<file path="config.mk">
export PLATFORM = asap7
export DESIGN_NAME = sd_cmd_tx
export DESIGN_NICKNAME = d
export VERILOG_FILES = /design/src/rtl/sd_cmd_pkg.sv /design/src/rtl/sd_crc7.sv /design/src/rtl/sd_cmd_tx.sv
export SDC_FILE = /design/constraint.sdc
export NUM_CORES = 1
export LEC_CHECK = 0
export ABC_AREA = 1
export BUFFER_PORTS_ARGS = -buffer_cell BUFx4_ASAP7_75t_R
export CAP_MARGIN = 20
export CORE_UTILIZATION = 37
export CORNER = WC
export DETAILED_ROUTE_END_ITERATION = 8
export PLACE_DENSITY_LB_ADDON = 0.1
export SLEW_MARGIN = 20
export SYNTH_ARGS = -nofsm -noshare
export SYNTH_HDL_FRONTEND = slang
export SYNTH_SLANG_ARGS = --single-unit
</file>
<file path="constraint.sdc">
# times in ps, capacitances in fF
create_clock -name clk -period 1310 [get_ports clk]
set_input_delay 131 -clock clk [delete_from_list [all_inputs] [get_ports clk]]
set_output_delay 131 -clock clk [all_outputs]
set_load 5 [all_outputs]
</file>
<file path="src/rtl/sd_cmd_pkg.sv">
// Shared types, constants and the CRC7 step function for the SD command transmitter.
// The CRC step is kept here so the accumulator and any future users agree on bit order.
package sd_cmd_pkg;

    typedef logic [1:0] state_t;

    localparam state_t IDLE  = 2'd0;
    localparam state_t ARMED = 2'd1;
    localparam state_t SHIFT = 2'd2;
    localparam state_t DONE  = 2'd3;

    localparam int         FRAME_BYTES = 6;
    localparam int         DATA_BITS   = 40;
    localparam logic [6:0] CRC7_POLY   = 7'h09;

    // One serial CRC7 step, MSB-first data; poly excludes the implicit x^7 term.
    function automatic logic [6:0] crc7_step(input logic [6:0] crc,
                                             input logic       din,
                                             input logic [6:0] poly);
        return {crc[5:0], 1'b0} ^ ((crc[6] ^ din) ? poly : 7'h00);
    endfunction

endpackage

</file>
<file path="src/rtl/sd_crc7.sv">
// Serial CRC7 accumulator: clears on clr, absorbs one data bit per en.
module sd_crc7
    import sd_cmd_pkg::*;
#(
    parameter logic [6:0] POLY = CRC7_POLY
) (
    input  logic       clk,
    input  logic       rst,
    input  logic       clr,
    input  logic       en,
    input  logic       din,
    output logic [6:0] crc
);

    logic [6:0] crc_q;

    always_ff @(posedge clk or posedge rst) begin
        if (rst) begin
            crc_q <= 7'h00;
        end else if (clr) begin
            crc_q <= 7'h00;
        end else if (en) begin
            crc_q <= crc7_step(crc_q, din, POLY);
        end
    end

    assign crc = crc_q;

endmodule

</file>
<file path="src/rtl/sd_cmd_tx.sv">
// SD CMD-line frame serialiser driven by the bit timer's load/shift strobes.
// Frame: start 0, tx 1, 6-bit index, 32-bit argument, CRC7, end bit; MSB first.
module sd_cmd_tx
    import sd_cmd_pkg::*;
#(
    parameter logic [6:0] CRC_POLY = CRC7_POLY,
    parameter logic       END_BIT  = 1'b1
) (
    input  logic        clk,
    input  logic        rst,
    input  logic        start,
    input  logic [5:0]  cmd_index,
    input  logic [31:0] cmd_arg,
    input  logic        load_enable,
    input  logic        shift_enable,
    output logic        sending,
    output logic        cmd_out,
    output logic        cmd_oe,
    output logic        done,
    output logic        err
);

    localparam logic [2:0] LAST_BYTE = 3'(FRAME_BYTES - 1);
    localparam logic [3:0] BYTE_END  = 4'd8;

    state_t               state_q, state_d;
    logic [DATA_BITS-1:0] frame_q, frame_d;
    logic [7:0]           shreg_q, shreg_d;
    logic [2:0]           byte_cnt_q, byte_cnt_d;
    logic [3:0]           bit_cnt_q, bit_cnt_d;
    logic                 err_q, err_d;

    logic       crc_clr;
    logic       crc_en;
    logic [6:0] crc_val;
    logic       load_ok;
    logic       shift_ok;
    logic [7:0] next_byte;

    sd_crc7 #(
        .POLY(CRC_POLY)
    ) u_crc (
        .clk (clk),
        .rst (rst),
        .clr (crc_clr),
        .en  (crc_en),
        .din (shreg_q[7]),
        .crc (crc_val)
    );

    // A load is only legal at a byte boundary; a coincident shift is always dropped.
    assign load_ok  = load_enable && (bit_cnt_q == BYTE_END);
    assign shift_ok = shift_enable && !load_enable && (bit_cnt_q != BYTE_END);

    always_comb begin
        next_byte = {crc_val, END_BIT};
        case (byte_cnt_q)
            3'd1:    next_byte = frame_q[31:24];
            3'd2:    next_byte = frame_q[23:16];
            3'd3:    next_byte = frame_q[15:8];
            3'd4:    next_byte = frame_q[7:0];
            default: next_byte = {crc_val, END_BIT};
        endcase
    end

    always_comb begin
        state_d    = state_q;
        frame_d    = frame_q;
        shreg_d    = shreg_q;
        byte_cnt_d = byte_cnt_q;
        bit_cnt_d  = bit_cnt_q;
        err_d      = 1'b0;
        crc_clr    = 1'b0;
        crc_en     = 1'b0;

        case (state_q)
            IDLE: begin
                if (start) begin
                    frame_d    = {1'b0, 1'b1, cmd_index, cmd_arg};
                    crc_clr    = 1'b1;
                    byte_cnt_d = 3'd0;
                    bit_cnt_d  = 4'd0;
                    state_d    = ARMED;
                end
            end

            ARMED: begin
                err_d = shift_enable;
                if (load_enable) begin
                    shreg_d   = frame_q[39:32];
                    bit_cnt_d = 4'd0;
                    state_d   = SHIFT;
                end
            end

            SHIFT: begin
                err_d = (load_enable && !load_ok) || (shift_enable && !shift_ok);
                if (load_ok) begin
                    shreg_d   = next_byte;
                    bit_cnt_d = 4'd0;
                end else if (shift_ok) begin
                    crc_en    = (byte_cnt_q < LAST_BYTE);
                    shreg_d   = {shreg_q[6:0], 1'b1};
                    bit_cnt_d = bit_cnt_q + 4'd1;
                    if (bit_cnt_q == 4'd7) begin
                        if (byte_cnt_q == LAST_BYTE) begin
                            state_d = DONE;
                        end else begin
                            byte_cnt_d = byte_cnt_q + 3'd1;
                        end
                    end
                end
            end

            default: begin
                state_d = IDLE;
            end
        endcase
    end

    always_ff @(posedge clk or posedge rst) begin
        if (rst) begin
            state_q    <= IDLE;
            frame_q    <= '0;
            shreg_q    <= 8'hFF;
            byte_cnt_q <= 3'd0;
            bit_cnt_q  <= 4'd0;
            err_q      <= 1'b0;
        end else begin
            state_q    <= state_d;
            frame_q    <= frame_d;
            shreg_q    <= shreg_d;
            byte_cnt_q <= byte_cnt_d;
            bit_cnt_q  <= bit_cnt_d;
            err_q      <= err_d;
        end
    end

    assign sending = (state_q == ARMED) || (state_q == SHIFT);
    assign cmd_oe  = (state_q == SHIFT);
    assign cmd_out = (state_q == SHIFT) ? shreg_q[7] : 1'b1;
    assign done    = (state_q == DONE);
    assign err     = err_q;

endmodule

</file>
## After elaboration in Yosys (flattened, before gate mapping)

Index checks and enable logic that the tools add are counted.

| storage, ports and cells | value |
|---|---|
| register bits after elaboration | 64 |
| input port bits | 43 |
| output and inout port bits | 5 |
| word-level logic and storage cells | 84 |

| operators by class | value |
|---|---|
| add/subtract/negate cells | 2 |
| order comparisons | 1 |
| eq/ne operators | 19 |
| multiplexer cells | 33 |
| bitwise gates (word level) | 2 |
| reductions and logical operators | 20 |

Operators with widths:

| cell | number |
|---|---|
| $pmux 8 s4 | 1 |
| $mux 8 | 3 |
| $mux 4 | 5 |
| $pmux 8 s2 | 1 |
| $mux 3 | 5 |
| $mux 7 | 2 |
| $mux 2 | 6 |
| $pmux 4 s3 | 1 |
| $reduce_and 6->1 | 2 |
| $ne 2x2->1 const B | 4 |
| $xor 7x7->7 | 1 |
| $eq 3x2->1 const B | 2 |
| $eq 3x3->1 const B | 2 |
| $mux 1 | 6 |
| $ne 2x1->1 const B | 3 |
| $pmux 2 s3 | 1 |
| $pmux 3 s2 | 1 |
| $reduce_bool 2->1 | 3 |
| $logic_and 1x1->1 | 5 |
| $add 4x1->4 const B | 1 |
| $eq 2x2->1 const B | 2 |
| $eq 4x3->1 const B | 1 |
| $eq 4x4->1 const B | 1 |
| $ne 4x4->1 const B | 1 |
| 14 further kinds | 17 |

## Depth between registers and ports, before layout

Gate-level depths: netlist (run 1).

| logic depth | value |
|---|---|
| depth after elaboration | 8 |
| mapped depth | 8 |
| depth with buffers taken out | 8 |

## Modules after synthesis

From an unflattened synthesis (run 1), not the netlist that was laid out.

| second synthesis, totals | value |
|---|---|
| cells, all modules | 381 |
| area, all modules | 54.077 um^2 |

By module, submodules not included:

| module | instances | cells an instance | area an instance (um^2) | sequential area each (um^2) |
|---|---|---|---|---|
| sd_cmd_tx | 1 | 348 | 49.222 | 21.608 |
| sd_crc7 | 1 | 33 | 4.855 | 2.654 |

## Least setup slack after synthesis (run 1)

No wires, ideal clock.

| timing | value |
|---|---|
| kind | reg2out |
| start | reg state_q[0] |
| end | out cmd_out |
| data arrival time | 321.0 ps |
| required time | 1179.0 ps |
| slack | 858.0 ps |
| stages on the path, launching flop included | 5 |
| path buffers | 1 |
| cell sequence | DFFASRHQNx1 INVx2 NOR2x2 BUFx2 NAND2x1 |

| on the way | value |
|---|---|
| cells in the longest elaborated chain, start to end | 2 |

Ends and longest elaborated chain:

| element | line | RTL |
|---|---|---|
| from (decl) | sd_cmd_tx.sv:26 | `state_t state_q, state_d;` |
| from (signal assigned) | sd_cmd_tx.sv:130 | `state_q <= state_d;` |
| $eq 2x2->1 | - |  |
| via cmd_oe | sd_cmd_tx.sv:18 | `output logic cmd_oe,` |
| $mux 1 | sd_cmd_tx.sv:141 | `assign cmd_out = (state_q == SHIFT) ? shreg_q[7] : 1'b1;` |
| to (decl) | sd_cmd_tx.sv:17 | `output logic cmd_out,` |

The timed path passes the listed nets, and every way through them passes these cells.

## Final worst setup path (run 1)

| timing | value |
|---|---|
| start | reg state_q[1] |
| end | reg frame_q[5] |

| on the way | value |
|---|---|
| cells in the longest elaborated chain, start to end | 2 |

Ends and longest elaborated chain:

| element | line | RTL |
|---|---|---|
| $logic_not 2->1 | sd_cmd_tx.sv:76 | `case (state_q)` |
| $reduce_and 2->1 (no source line) | - |  |
| to (signal assigned) | sd_cmd_tx.sv:131 | `frame_q <= frame_d;` |
| to (decl) | sd_cmd_tx.sv:27 | `logic [DATA_BITS-1:0] frame_q, frame_d;` |

No other way between the ends.
A chain may end at the register's enable or synchronous reset.

==> flow_results.org, run 1 <==
** Worst hold path
- Along the worst hold path, the cell count comes to 2.
- In this run the most critical hold path is launched from cmd_arg[10].
- Hold Crit Endpoint :: frame_q[10]
- The tightest min-delay check is of the in -> reg type.

** Floorplanning
- 48 I/O pins were placed.
- The die covers 205 sq um.
- Effective utilization at floorplan :: 37.8%
- Core box area :: 149 sq um
- The floorplan step set the die height to 14.3 um.
- Std-Cell Rows :: 45
- From left edge to right edge, the die measures 14.3 um.

** Global route
- Entering global routing, the biggest net connects 46 pins.
- Aggregate global-route resource usage :: 6.63%
- The via count of the first global-routing pass came to 3601.
- Global route overflow :: 0
- The first global-routing pass estimated 1720 um of wire.

** Clock tree
- The clock tree synthesis step divided the H-tree into 3 levels.
- After clock tree synthesis, the clock-pin slew on the worst setup and hold paths is 30 ps.
- The cell sitting at the root of the clock tree is a BUFx4_ASAP7_75t_R.
- Setup Fix Bufs, Post-CTS :: 0
- Num CTS Buffers :: 9
- Counting along the longest clock path gives a buffer depth of 2.
- Worst skew pair latency :: 91 ps
- The number of gates resized after CTS was 0.
- The clock net in this run drives a total of 64 sinks.
- TritonCTS built the clock tree.
- Hold repair after CTS inserted 0 buffers.

** Drt
- Routed wire length :: 1050 um
- WL/cell :: 1.71 um
- Drt pass-1 iters :: 4
- In the routed design, unresolved DRC markers number 0.
- Number of vias in the routed layout :: 3605
- Once detail routing completed, the nets flagged for antenna violations numbered 0.
- Number of DRC markers in iteration 0 :: 56
- Using the TritonRoute via totals, the vias-per-cell ratio works out to 5.86.

** Placement
- Half-perimeter wire length after placement :: 786 um
- Final weighted congestion in routability-driven placement :: 0.544
- Input and output buffers added on the ports amount to 47.
- Setup slack at placement :: 672 ps
- Including well taps, the total number of placed cells is 594.

** Layout
- Synth-to-layout area growth :: 20.2%
- The number of antenna diodes in the final layout is 0.
- Fraction of layout cells with a size suffix above 1 :: 19.4%
- Summing all flip-flop and latch instances after layout gives 24.3 sq um.
- Summing all multi-input logic gate instances after layout gives 28.8 sq um.
- Counting the fill cells in the layout gives 819.
- Number of nets in the finished design :: 564
- Post-Route Utilization :: 45.4%
- Excluding fillers, the count of instances in the completed layout stands at 615.

** Timing
- The number of pins with negative max-slew slack in the final report came to 0.
- Final clock period utilization by the worst path :: 50.3%
- Summed over all failing endpoints, the final setup total negative slack is 0 ps.
- Between clock sinks in the finished design, the worst skew comes to 5.80 ps.
- Setup repair after global routing left no endpoint under its margin.
- Final Hold Viols :: 0
- The worst pin sits at a relative slew slack of 29.7%.
- Setup slack of the critical path after layout :: 651 ps
- Actual transition at the worst max-transition pin :: 225 ps
- Setup violations remaining at the end of the flow were counted as 0.
- Based on the critical path, the design can be clocked at up to 1520 MHz.
- Final worst path period need :: 659 ps

** Setup path
- STA puts the critical path data arrival time at 720 ps.
- STA classifies the critical path endpoint as a flip-flop.
- The number of cells on the worst reg-to-reg path is 8.
- STA classifies the critical path startpoint as a flip-flop.
- Of all nets on the critical path, the largest fanout is 37.
- By startpoint and endpoint, the worst setup path is classified as reg -> reg.
- The worst register-to-register path begins at state_q[1].
- Register-to-register setup slack :: 651 ps
- Data on the critical path is required at its endpoint by 1372 ps.
- The endpoint identified for the worst register-to-register timing path is frame_q[5].

** Synth
- After synthesis, the mean cell area works out to 0.138 sq um.
- After synthesis the cells add up to 56.3 sq um.
- The share of the Yosys chip area taken by registers is 43.1%.
- The cell count after synthesis came out at 409.
- Number of synthesized register bits :: 64
- Synthesis instantiated 26 different standard cells from the library.
- For this run, the number of Yosys warnings is 1.

** Pwr
- For this design the ratio of total power to cell area is 3730 nW/um^2.
- Peak supply drop :: 800 uV
- P_leak :: 0.631 uW

** Status
- The run finished with clean final reports.

** Run
- The tool flagged a number of max-cap violations equal to 0.
==> synth_stat cells <==
| library cell | number | area, sq um |
|---|---|---|
| NAND3x1_ASAP7_75t_R | 7 | 1.12 |
| OR2x2_ASAP7_75t_R | 1 | 0.0875 |
| NAND2x1_ASAP7_75t_R | 53 | 4.64 |
| OA22x2_ASAP7_75t_R | 1 | 0.146 |
| INVx2_ASAP7_75t_R | 5 | 0.292 |
| BUFx4f_ASAP7_75t_R | 1 | 0.117 |
| NOR2x2_ASAP7_75t_R | 3 | 0.437 |
| AO21x1_ASAP7_75t_R | 43 | 3.76 |
| DFFASRHQNx1_ASAP7_75t_R | 64 | 24.3 |
| AND2x2_ASAP7_75t_R | 9 | 0.787 |
| AOI21x1_ASAP7_75t_R | 19 | 2.22 |
| OAI21x1_ASAP7_75t_R | 26 | 3.03 |
| NOR2x1_ASAP7_75t_R | 95 | 8.31 |
| INVx1_ASAP7_75t_R | 32 | 1.40 |
| AND3x1_ASAP7_75t_R | 6 | 0.525 |
| OA21x2_ASAP7_75t_R | 5 | 0.510 |
| OR3x1_ASAP7_75t_R | 2 | 0.175 |
| TIEHIx1_ASAP7_75t_R | 1 | 0.0437 |
| AND2x4_ASAP7_75t_R | 1 | 0.146 |
| AND4x1_ASAP7_75t_R | 2 | 0.204 |
| XOR2x2_ASAP7_75t_R | 3 | 0.481 |
| BUFx3_ASAP7_75t_R | 7 | 0.612 |
| NAND2x2_ASAP7_75t_R | 2 | 0.292 |
| NOR3x1_ASAP7_75t_R | 12 | 1.92 |
| BUFx6f_ASAP7_75t_R | 1 | 0.146 |
| BUFx2_ASAP7_75t_R | 8 | 0.583 |
==> per-stage QoR <==
stage	area, sq um	total power [uW]	hold WS, ps
floorplan	59.0	204	79.4
global placement	65.2	219	82.4
detailed placement	65.2	220	82.9
CTS	66.7	252	75.4
global route	67.6	264	70.1
finish	67.6	252	79.5
==> worst max-delay path: stages, from the launching register on <==
cell and delay, ps:
DFFASRHQNx1_ASAP7_75t_R 134, AND2x2_ASAP7_75t_R 64, NAND2x1_ASAP7_75t_R 85, INVx3_ASAP7_75t_R 109, BUFx2_ASAP7_75t_R 87, BUFx6f_ASAP7_75t_R 49, BUFx10_ASAP7_75t_R 47, NOR2x1_ASAP7_75t_R 18
AO21x1_ASAP7_75t_R 25
==> report_power, final <==
part / total, uW / switching, uW / internal [uW]
clock: 31.2 / 15.3 / 15.9
combinational: 129 / 75.9 / 53.0
sequential: 91.6 / 18.8 / 72.7
total: 252 / 110 / 142
==> area by class of cell <==
cell class,count,area share (%)
tie,64,4.14
tap,90,3.88
inverter,37,2.59
timing repair buffer,55,8.60
multi-input combinational,290,42.6
clock buffer,15,2.31
sequential,64,35.9
==> registers in the layout, indices dropped and copies added (netlist names) <==
register and cells:
frame_q 39, shreg_q 8, u_crc.crc 7, bit_cnt_q 4, byte_cnt_q 3, state_q 2, err 1
==> placed cells by master, fill, tap and decap left out, drive strengths merged <==
cell        n
OR2         1
AND3        6
AO21       43
BUF        70
AND4        2
OA21        5
TIEHI      64
DFFASRHQN  64
AOI21      19
NAND3       7
NOR3       12
OA22        1
AND2       10
OR3         2
XOR2        3
OAI21      26
INV        37
NOR2       98
NAND2      55
==> logic make-up after synthesis <==
family,share of synthesized area (%)
AND/OR/NAND/NOR,33.2
AO/OA/AOI/OAI,17.2
flip-flops,43.1
buffers and inverters,5.60
XOR/XNOR,0.855
other,0.0778
==> how the worst max path moves through the flow <==
stage                    start          end
floorplan                  rst   shreg_q[0]
global placement    state_q[1]  frame_q[12]
detailed placement  state_q[1]  frame_q[10]
CTS                 state_q[1]  frame_q[10]
global route        state_q[1]   frame_q[5]
finish              state_q[1]   frame_q[5]
==> metal layers <==
layer	routed length [um]	vias up	GRT usage, %
M6	0	0	0
M1	-	1460	-
M2	425	2004	13.9
M7	0	-	0
M4	45	36	2.02
M3	531	105	13.4
M5	45	0	3.15
Note: power is estimated with default switching activity, not from simulation.
==> run 2, diff against run 1 <==
==> constraint.sdc (replaced) <==
# times in ps, capacitances in fF
create_clock -name clk -period 660 [get_ports clk]
set_input_delay 66 -clock clk [delete_from_list [all_inputs] [get_ports clk]]
set_output_delay 66 -clock clk [all_outputs]
set_load 5 [all_outputs]
==> run 2 against run 1 <==
Net effect: cell count up 0.33%; register-to-register slack lost 490 ps; global-route usage increased by 0.30 points; sequential power up 100%; largest cell class unchanged; sequential share of layout area decreased by 0.34 points; highest routed layer unchanged.
==> flow_results.org, run 2 (same netlist as run 1, synthesis figures left out) <==
** Status
- The flow ran to the end, and the final reports show no timing, DRC or antenna violations.

** Placement
- The total of buffers placed on input and output ports is 47 (unchanged).
- Half-perimeter wire length after placement :: 802 um (+2.1%)
- Setup slack at placement :: 176 ps (-496 ps)
- Final weighted congestion in routability-driven placement :: 0.525 (-3.5%)

** Drt
- The total wire length was 1070 um (+2.2%).
- The count of nets left with antenna violations after detail routing is 0 (unchanged).
- WL/cell :: 1.74 um (+1.9%)
- Number of vias in the routed layout :: 3626 (+0.58%)
- Number of remaining DRC errors :: 0 (unchanged)
- The number of detailed-route iterations in the first pass came to 3 (-1).
- The number of vias per cell after detailed routing is 5.88 (+0.26%).
- The iteration-0 DRC count of the detailed router is 90 (+61%).

** Global route
- Aggregate global-route resource usage :: 6.93% (+0.30 points)
- The first-pass GRT wire length was 1810 um (+5.1%).
- The total global routing overflow is 0 (unchanged).
- The via count of the first global-routing pass came to 3749 (+4.1%).
- The pin count of the biggest net entering global routing was 49 (+6.5%).

** Timing
- The count of endpoints failing hold in the final timing report is 0 (unchanged).
- Max Clock Skew :: 5.78 ps (-0.0220 ps)
- The total negative slack for setup checks is 0 ps (unchanged).
- The number of pins with negative max-slew slack in the final report was 0 (unchanged).
- Peak Freq :: 1960 MHz
- Final setup violating endpoints :: 0 (unchanged)
- Setup slack of the critical path after layout :: 151 ps (-500 ps)
- The worst path uses 77.1% of the clock period.
- Setup repair after global routing missed its margin :: false
- The worst path in the final design needs a cycle of 509 ps, including I/O delays and setup.
- The worst-margin pin slew was 179 ps (-46.3 ps).
- Worst-case headroom to the max-slew limit :: 44.2% (+14 points)

** Setup path
- Category of the worst setup path capture point :: output pin
- The buffering stage count on the worst path with inverters included was 3 (-1).
- The peak fanout along the critical path is 16 (-57%).
- Worst-path cell with the longest stage delay :: DFFASRHQNx1_ASAP7_75t_R
- In this run the worst setup path begins at state_q[0].
- The endpoint arrival time on the critical path came to 443 ps (-277 ps).
- The worst setup path is launched from a flip-flop.
- Critical Path RT :: 594 ps (-778 ps)
- Slowest Stage Delay on Critical Path :: 121 ps (-13 ps)
- The startpoint identified for the worst register-to-register timing path is state_q[1].
- Crit path max-delay family :: buffers and inverters
- By startpoint and endpoint, the worst setup path is classified as reg -> out.
- The critical path goes through INVx2 -> NOR2x2 -> BUFx2 -> NAND2x1 -> BUFx4.

** Clock tree
- Max Root-Sink Buffers :: 2 (unchanged)
- The clock slew at the register clock pins of the worst setup and hold paths is 32 ps (+2 ps).
- Maximum level of the CTS H-tree :: 3 (unchanged)
- Num CTS Buffers :: 9 (unchanged)
- The worst-skew pair later-pin latency is 91 ps (about the same).
- Clock sink total :: 64 (unchanged)
- The root buffer cell chosen for the clock tree is BUFx4_ASAP7_75t_R.
- TritonCTS built the clock tree.

** Floorplanning
- The floorplan die height was 14.3 um (unchanged).
- The overall die area came to 205 sq um (unchanged).
- Effective utilization at floorplan :: 37.8% (unchanged)
- The die extent in x was 14.3 um (unchanged).
- Core box area :: 149 sq um (unchanged)
- The total number of placement rows was 45 (unchanged).
- Number of ports placed on the die boundary :: 48 (unchanged)

** Layout
- Flip-flop count of the largest register after layout :: 39 (unchanged)
- The area growth from synthesis to layout is 21.3%.
- Ant diodes :: 0 (unchanged)
- Commonest non-fill, non-tap cells in the layout :: NOR2x1_ASAP7_75t_R (95), DFFASRHQNx1_ASAP7_75t_R (64), TIEHIx1_ASAP7_75t_R (64)
- Fraction of layout cells with a size suffix above 1 :: 19.7% (+0.31 points)
- Ranked by flip-flop count, first place goes to frame_q.
- The number of nets in the finished design was 565 (+0.18%).
- The library cell used most frequently in the layout, excluding fill and tap cells, is NOR2x1_ASAP7_75t_R.

** Pwr
- The peak supply drop is 1790 uV (+120%).
- P_leak :: 0.639 uW (+1.2%)
- PD cells :: 7520 nW/um^2 (+100%)

** Worst hold path
- Hold Path Class :: in -> reg
- Startpoint of the most critical hold path :: cmd_arg[31]

** Run
- The number of violations of the max-capacitance limit came to 0 (unchanged).
==> run 2: timing repair <==
| action | CTS | global route |
|---|---|---|
| hold endpoints to repair | 0 | 5 |
| setup buffers | 0 | 0 |
| hold buffers | 0 | 1 |
| resized for setup | 0 | 0 |
==> run 2: per-layer routing <==
layer,up-vias,track usage (%),wire length [um]
M1,1463,-,-
M2,2012,15.1,427
M3,115,13.7,542
M4,36,2.21,63
M5,0,2.90,39
M6,0,0,0
M7,-,0,0
==> run 2: report_power, final <==
| part | internal, uW | switching, uW |
|---|---|---|
| Sequential | 144 | 38.8 |
| Clock | 47.0 | 31.8 |
| Combinational | 102 | 149 |
| Total | 293 | 220 |
==> run 2: cell type report <==
class,count,area (sq um)
Clock buffer,16,2.13
Fill cell,796,80.7
Inverter,37,1.75
Multi-Input combinational cell,290,28.8
Sequential cell,64,24.3
Tap cell,90,2.62
Tie cell,64,2.80
Timing Repair Buffer,56,5.89
==> run 2: final timing paths <==
kind / end / slack [ps] / cells after the start
worst max-delay path: cmd_out / 151 / 5
worst min-delay path: frame_q[31] / 12 / 2
worst max register to register: frame_q[34] / 162 / 6
worst min register to register: u_crc.crc[2] / 83 / 1
max in group asynchronous: frame_q[20] / 519 / 4
min in group asynchronous: frame_q[38] / 19 / 3
==> run 2: through the flow <==
stage                     hold WS (ps)  total power (uW)  instance area, sq um  cells  utilization, %
after floorplan                   76.6               403                  59.0    472               -
after global routing              3.36               538                  68.2    617            45.8
final                             12.4               513                  68.2    617            45.8
after global placement            82.9               437                  65.6    598            44.0
after CTS                         9.33               518                  67.7    614            45.4
after detailed placement          83.3               439                  65.6    598            44.0
==> run 3, diff against run 2 <==
==> constraint.sdc (replaced) <==
# times in ps, capacitances in fF
create_clock -name clk -period 440 [get_ports clk]
set_input_delay 44 -clock clk [delete_from_list [all_inputs] [get_ports clk]]
set_output_delay 44 -clock clk [all_outputs]
set_load 5 [all_outputs]
==> run 3 against run 2 <==
Net effect: final area increased by 5.9%; register-to-register slack got worse by 140 ps; count of clock-buffer cells in the layout decreased by 1; combinational power increased by 65%; total power increased by 55%; clock skew increased by 0.79 ps; sequential power increased by 48%; sequential share of layout area decreased by 2.0 points; flip-flop and latch count unchanged; largest cell class unchanged; highest routed layer unchanged.
==> flow_results.org, run 3 (same netlist as run 1, synthesis figures left out) <==
** Status
- The flow ran to the end, and the final reports show no timing, DRC or antenna violations.

** Setup path
- The critical path ends at byte_cnt_q[2].
- The endpoint arrival time on the critical path was 486 ps (+43 ps).
- The peak per-stage delay on the critical path came to 123 ps (about the same).
- Kind of start point of the critical path :: flip-flop
- By instance count, the cell type seen most on the critical path is NAND2x1_ASAP7_75t_R.
- For this design, the slowest cell found on the critical path is DFFASRHQNx1_ASAP7_75t_R.
- Start point of the critical path :: state_q[1]
- Critical Path RT :: 505 ps (-89 ps)
- The depth of the worst register-to-register path is 7 (+1).
- On the critical path the largest part of the delay comes from simple AND/OR/NAND/NOR gates.
- The number of gates on the worst path with buffers counted came to 7 (+2).
- Buf/Inv on CP :: 1 (-2)
- Peak fanout along the critical path :: 8 (-8)
- STA classifies the critical path endpoint as a flip-flop.
- Ordered list of cells on the worst path :: AND2x2 -> NAND2x1 -> BUFx3 -> NAND2x1 -> NAND2x1 -> NAND2x1 -> NAND2x1
- Startpoint of the most critical register-to-register path :: state_q[1]
- Critical path start-end classification :: reg -> reg
- Register-to-register setup slack :: 20 ps (-143 ps)
- In this run the critical register-to-register path is captured at byte_cnt_q[2].

** Timing
- The worst-margin pin slew came to 151 ps (-27.9 ps).
- The final critical path takes up 95.6% of the cycle.
- Setup repair after global routing left no endpoint under its margin.
- The routed design could run at a clock period as short as 420 ps.
- The total negative slack for setup checks was 0 ps (unchanged).
- The remaining max-slew budget at the tightest pin came to 52.9% (+8.7 points).
- Final setup violating endpoints :: 0 (unchanged)
- Final Hold Viols :: 0 (unchanged)
- Final max-slew violation count :: 0 (unchanged)
- The final critical-path setup slack was 19.5 ps (-131 ps).
- Max Clock Skew :: 6.57 ps (+0.795 ps)
- Peak Freq :: 2380 MHz

** Layout
- The number of nets in the finished design came to 618 (+9.4%).
- Final-layout fill cell count :: 792 (-0.50%)
- The area growth from synthesis to layout is 28.4%.
- In the layout the commonest cells are NOR2x1_ASAP7_75t_R (95), DFFASRHQNx1_ASAP7_75t_R (64), TIEHIx1_ASAP7_75t_R (64).
- Ant diodes :: 0 (unchanged)
- The proportion of layout cells with a drive suffix above 1 came to 27.4% (+7.7 points).
- Flip-flop count of the largest register after layout :: 39 (unchanged)
- Counting flops per register, the top entry is frame_q.
- The library cell used most frequently in the layout, excluding fill and tap cells, is NOR2x1_ASAP7_75t_R.

** Global route
- Wire length of the first global-routing pass :: 1830 um (+1.2%)
- Pin count of the biggest net entering global routing :: 29 (-41%)
- Aggregate global-route resource usage :: 7.00% (+0.074 points)
- The total global routing overflow came to 0 (unchanged).
- Number of global-route vias before repair :: 3746 (-0.080%)

** Worst hold path
- The path class of the tightest hold or removal check is in -> reg.
- Hold Path Depth :: 3 (+1)

** Pwr
- The total power density per cell area is 11000 nW/um^2 (+46%).
- The peak supply drop was 2170 uV (+21%).
- PnR Total Power :: 796 uW (+55%)
- P_leak :: 0.698 uW (+9.2%)

** Clock tree
- The maximum clock path buffer count came to 2 (unchanged).
- The tree is rooted in a BUFx4_ASAP7_75t_R.
- The clock slew at the register clock pins of the worst setup and hold paths was 33 ps (about the same).
- Maximum level of the CTS H-tree :: 3 (unchanged)
- Num CTS Buffers :: 9 (unchanged)
- The worst-skew pair later-pin latency was 92 ps (about the same).
- TritonCTS built the clock tree.
- Clock sink total :: 64 (unchanged)

** Placement
- Half-perimeter wire length after placement :: 841 um (+4.9%)
- The routability congestion estimate from global placement was 0.551 (+5.0%).
- The total of buffers placed on input and output ports was 47 (unchanged).
- Setup slack at placement :: 3.22 ps (-173 ps)

** Run
- The number of violations of the max-capacitance limit came to 0 (unchanged).

** Floorplanning
- Effective utilization at floorplan :: 37.8% (unchanged)
- Die Wd :: 14.3 um (unchanged)
- Std-Cell Rows :: 45 (unchanged)
- Core box area :: 149 sq um (unchanged)
- The overall die area came to 205 sq um (unchanged).
- The number of top-level pins came to 48 (unchanged).
- The floorplan die height came to 14.3 um (unchanged).

** Drt
- Length of routed M4 wiring :: 54 um (-14%)
- Routed signal wires occupy layers up through M5.
- WL/cell :: 1.65 um (-5.1%)
- Drt pass-1 iters :: 3 (unchanged)
- Number of vias in the routed layout :: 3843 (+6.0%)
- Routed M2 length :: 476 um (+11%)
- M3 wirelength from detailed routing :: 527 um (-2.8%)
- Routed wire length :: 1110 um (+3.1%)
- Vias per std cell :: 5.74 (-2.4%)
- Number of DRC markers in iteration 0 :: 67 (-26%)
- Number of remaining DRC errors :: 0 (unchanged)
- Post-route ant nets :: 0 (unchanged)
-- run 3: what timing repair did --
| item | 4_1_cts | 5_1_grt |
|---|---|---|
| hold buffers | 37 | 1 |
| pin swaps | 0 | 1 |
| setup endpoints to repair | 5 | 8 |
| resized for setup | 1 | 4 |
| setup buffers | 1 | 2 |
| endpoints found under the hold margin | 51 | 1 |
-- run 3: report_power, final --
| part | internal [uW] | switching (uW) |
|---|---|---|
| sequential | 216 | 54.2 |
| clock | 62.3 | 47.8 |
| combinational | 178 | 237 |
| total | 456 | 339 |
-- run 3: routing by layer --
metal / vias up / global-route usage [%]
M1: 1568 / -
M2: 2111 / 16.3
M3: 127 / 13.2
M4: 37 / 1.90
M5: 0 / 3.07
M6: 0 / 0
M7: - / 0
-- run 3: cell type report --
type | instances | area, sq um | area share, %
multi-input combinational | 290 | 29.0 | 40.1
sequential | 64 | 24.3 | 33.6
timing repair buffer | 109 | 9.86 | 13.6
tie | 64 | 2.80 | 3.87
tap | 90 | 2.62 | 3.63
clock buffer | 15 | 1.90 | 2.62
inverter | 37 | 1.75 | 2.42
clock inverter | 1 | 0.0729 | 0.101
-- run 3: how the worst min path moves through the flow --
stage,startpoint,to
floorplan,cmd_index[2],frame_q[34]
CTS,shift_enable,err
global placement,u_crc.crc[2],u_crc.crc[2]
detailed placement,u_crc.crc[2],u_crc.crc[2]
finish,cmd_arg[23],frame_q[23]
global route,cmd_arg[23],frame_q[23]
-- run 3: worst reg2reg max path, delay by kind of cell (launching register included) --
family | cells | stage delay, ps
buf+inv | 1 | 55
flops | 1 | 123
simple gates | 6 | 217
-- run 3: metrics by stage --
| stage | instance area (sq um) | cells | hold slack [ps] | util (%) |
|---|---|---|---|---|
| after CTS | 71.7 | 667 | 0.537 | 48.1 |
| final | 72.2 | 670 | 10.2 | 48.5 |
| after detailed placement | 66.8 | 613 | 83.9 | 44.9 |
| after global placement | 66.8 | 613 | 82.4 | 44.9 |
| after global routing | 72.2 | 670 | 2.23 | 48.5 |
| after floorplan | 59.0 | 472 | 54.6 | - |
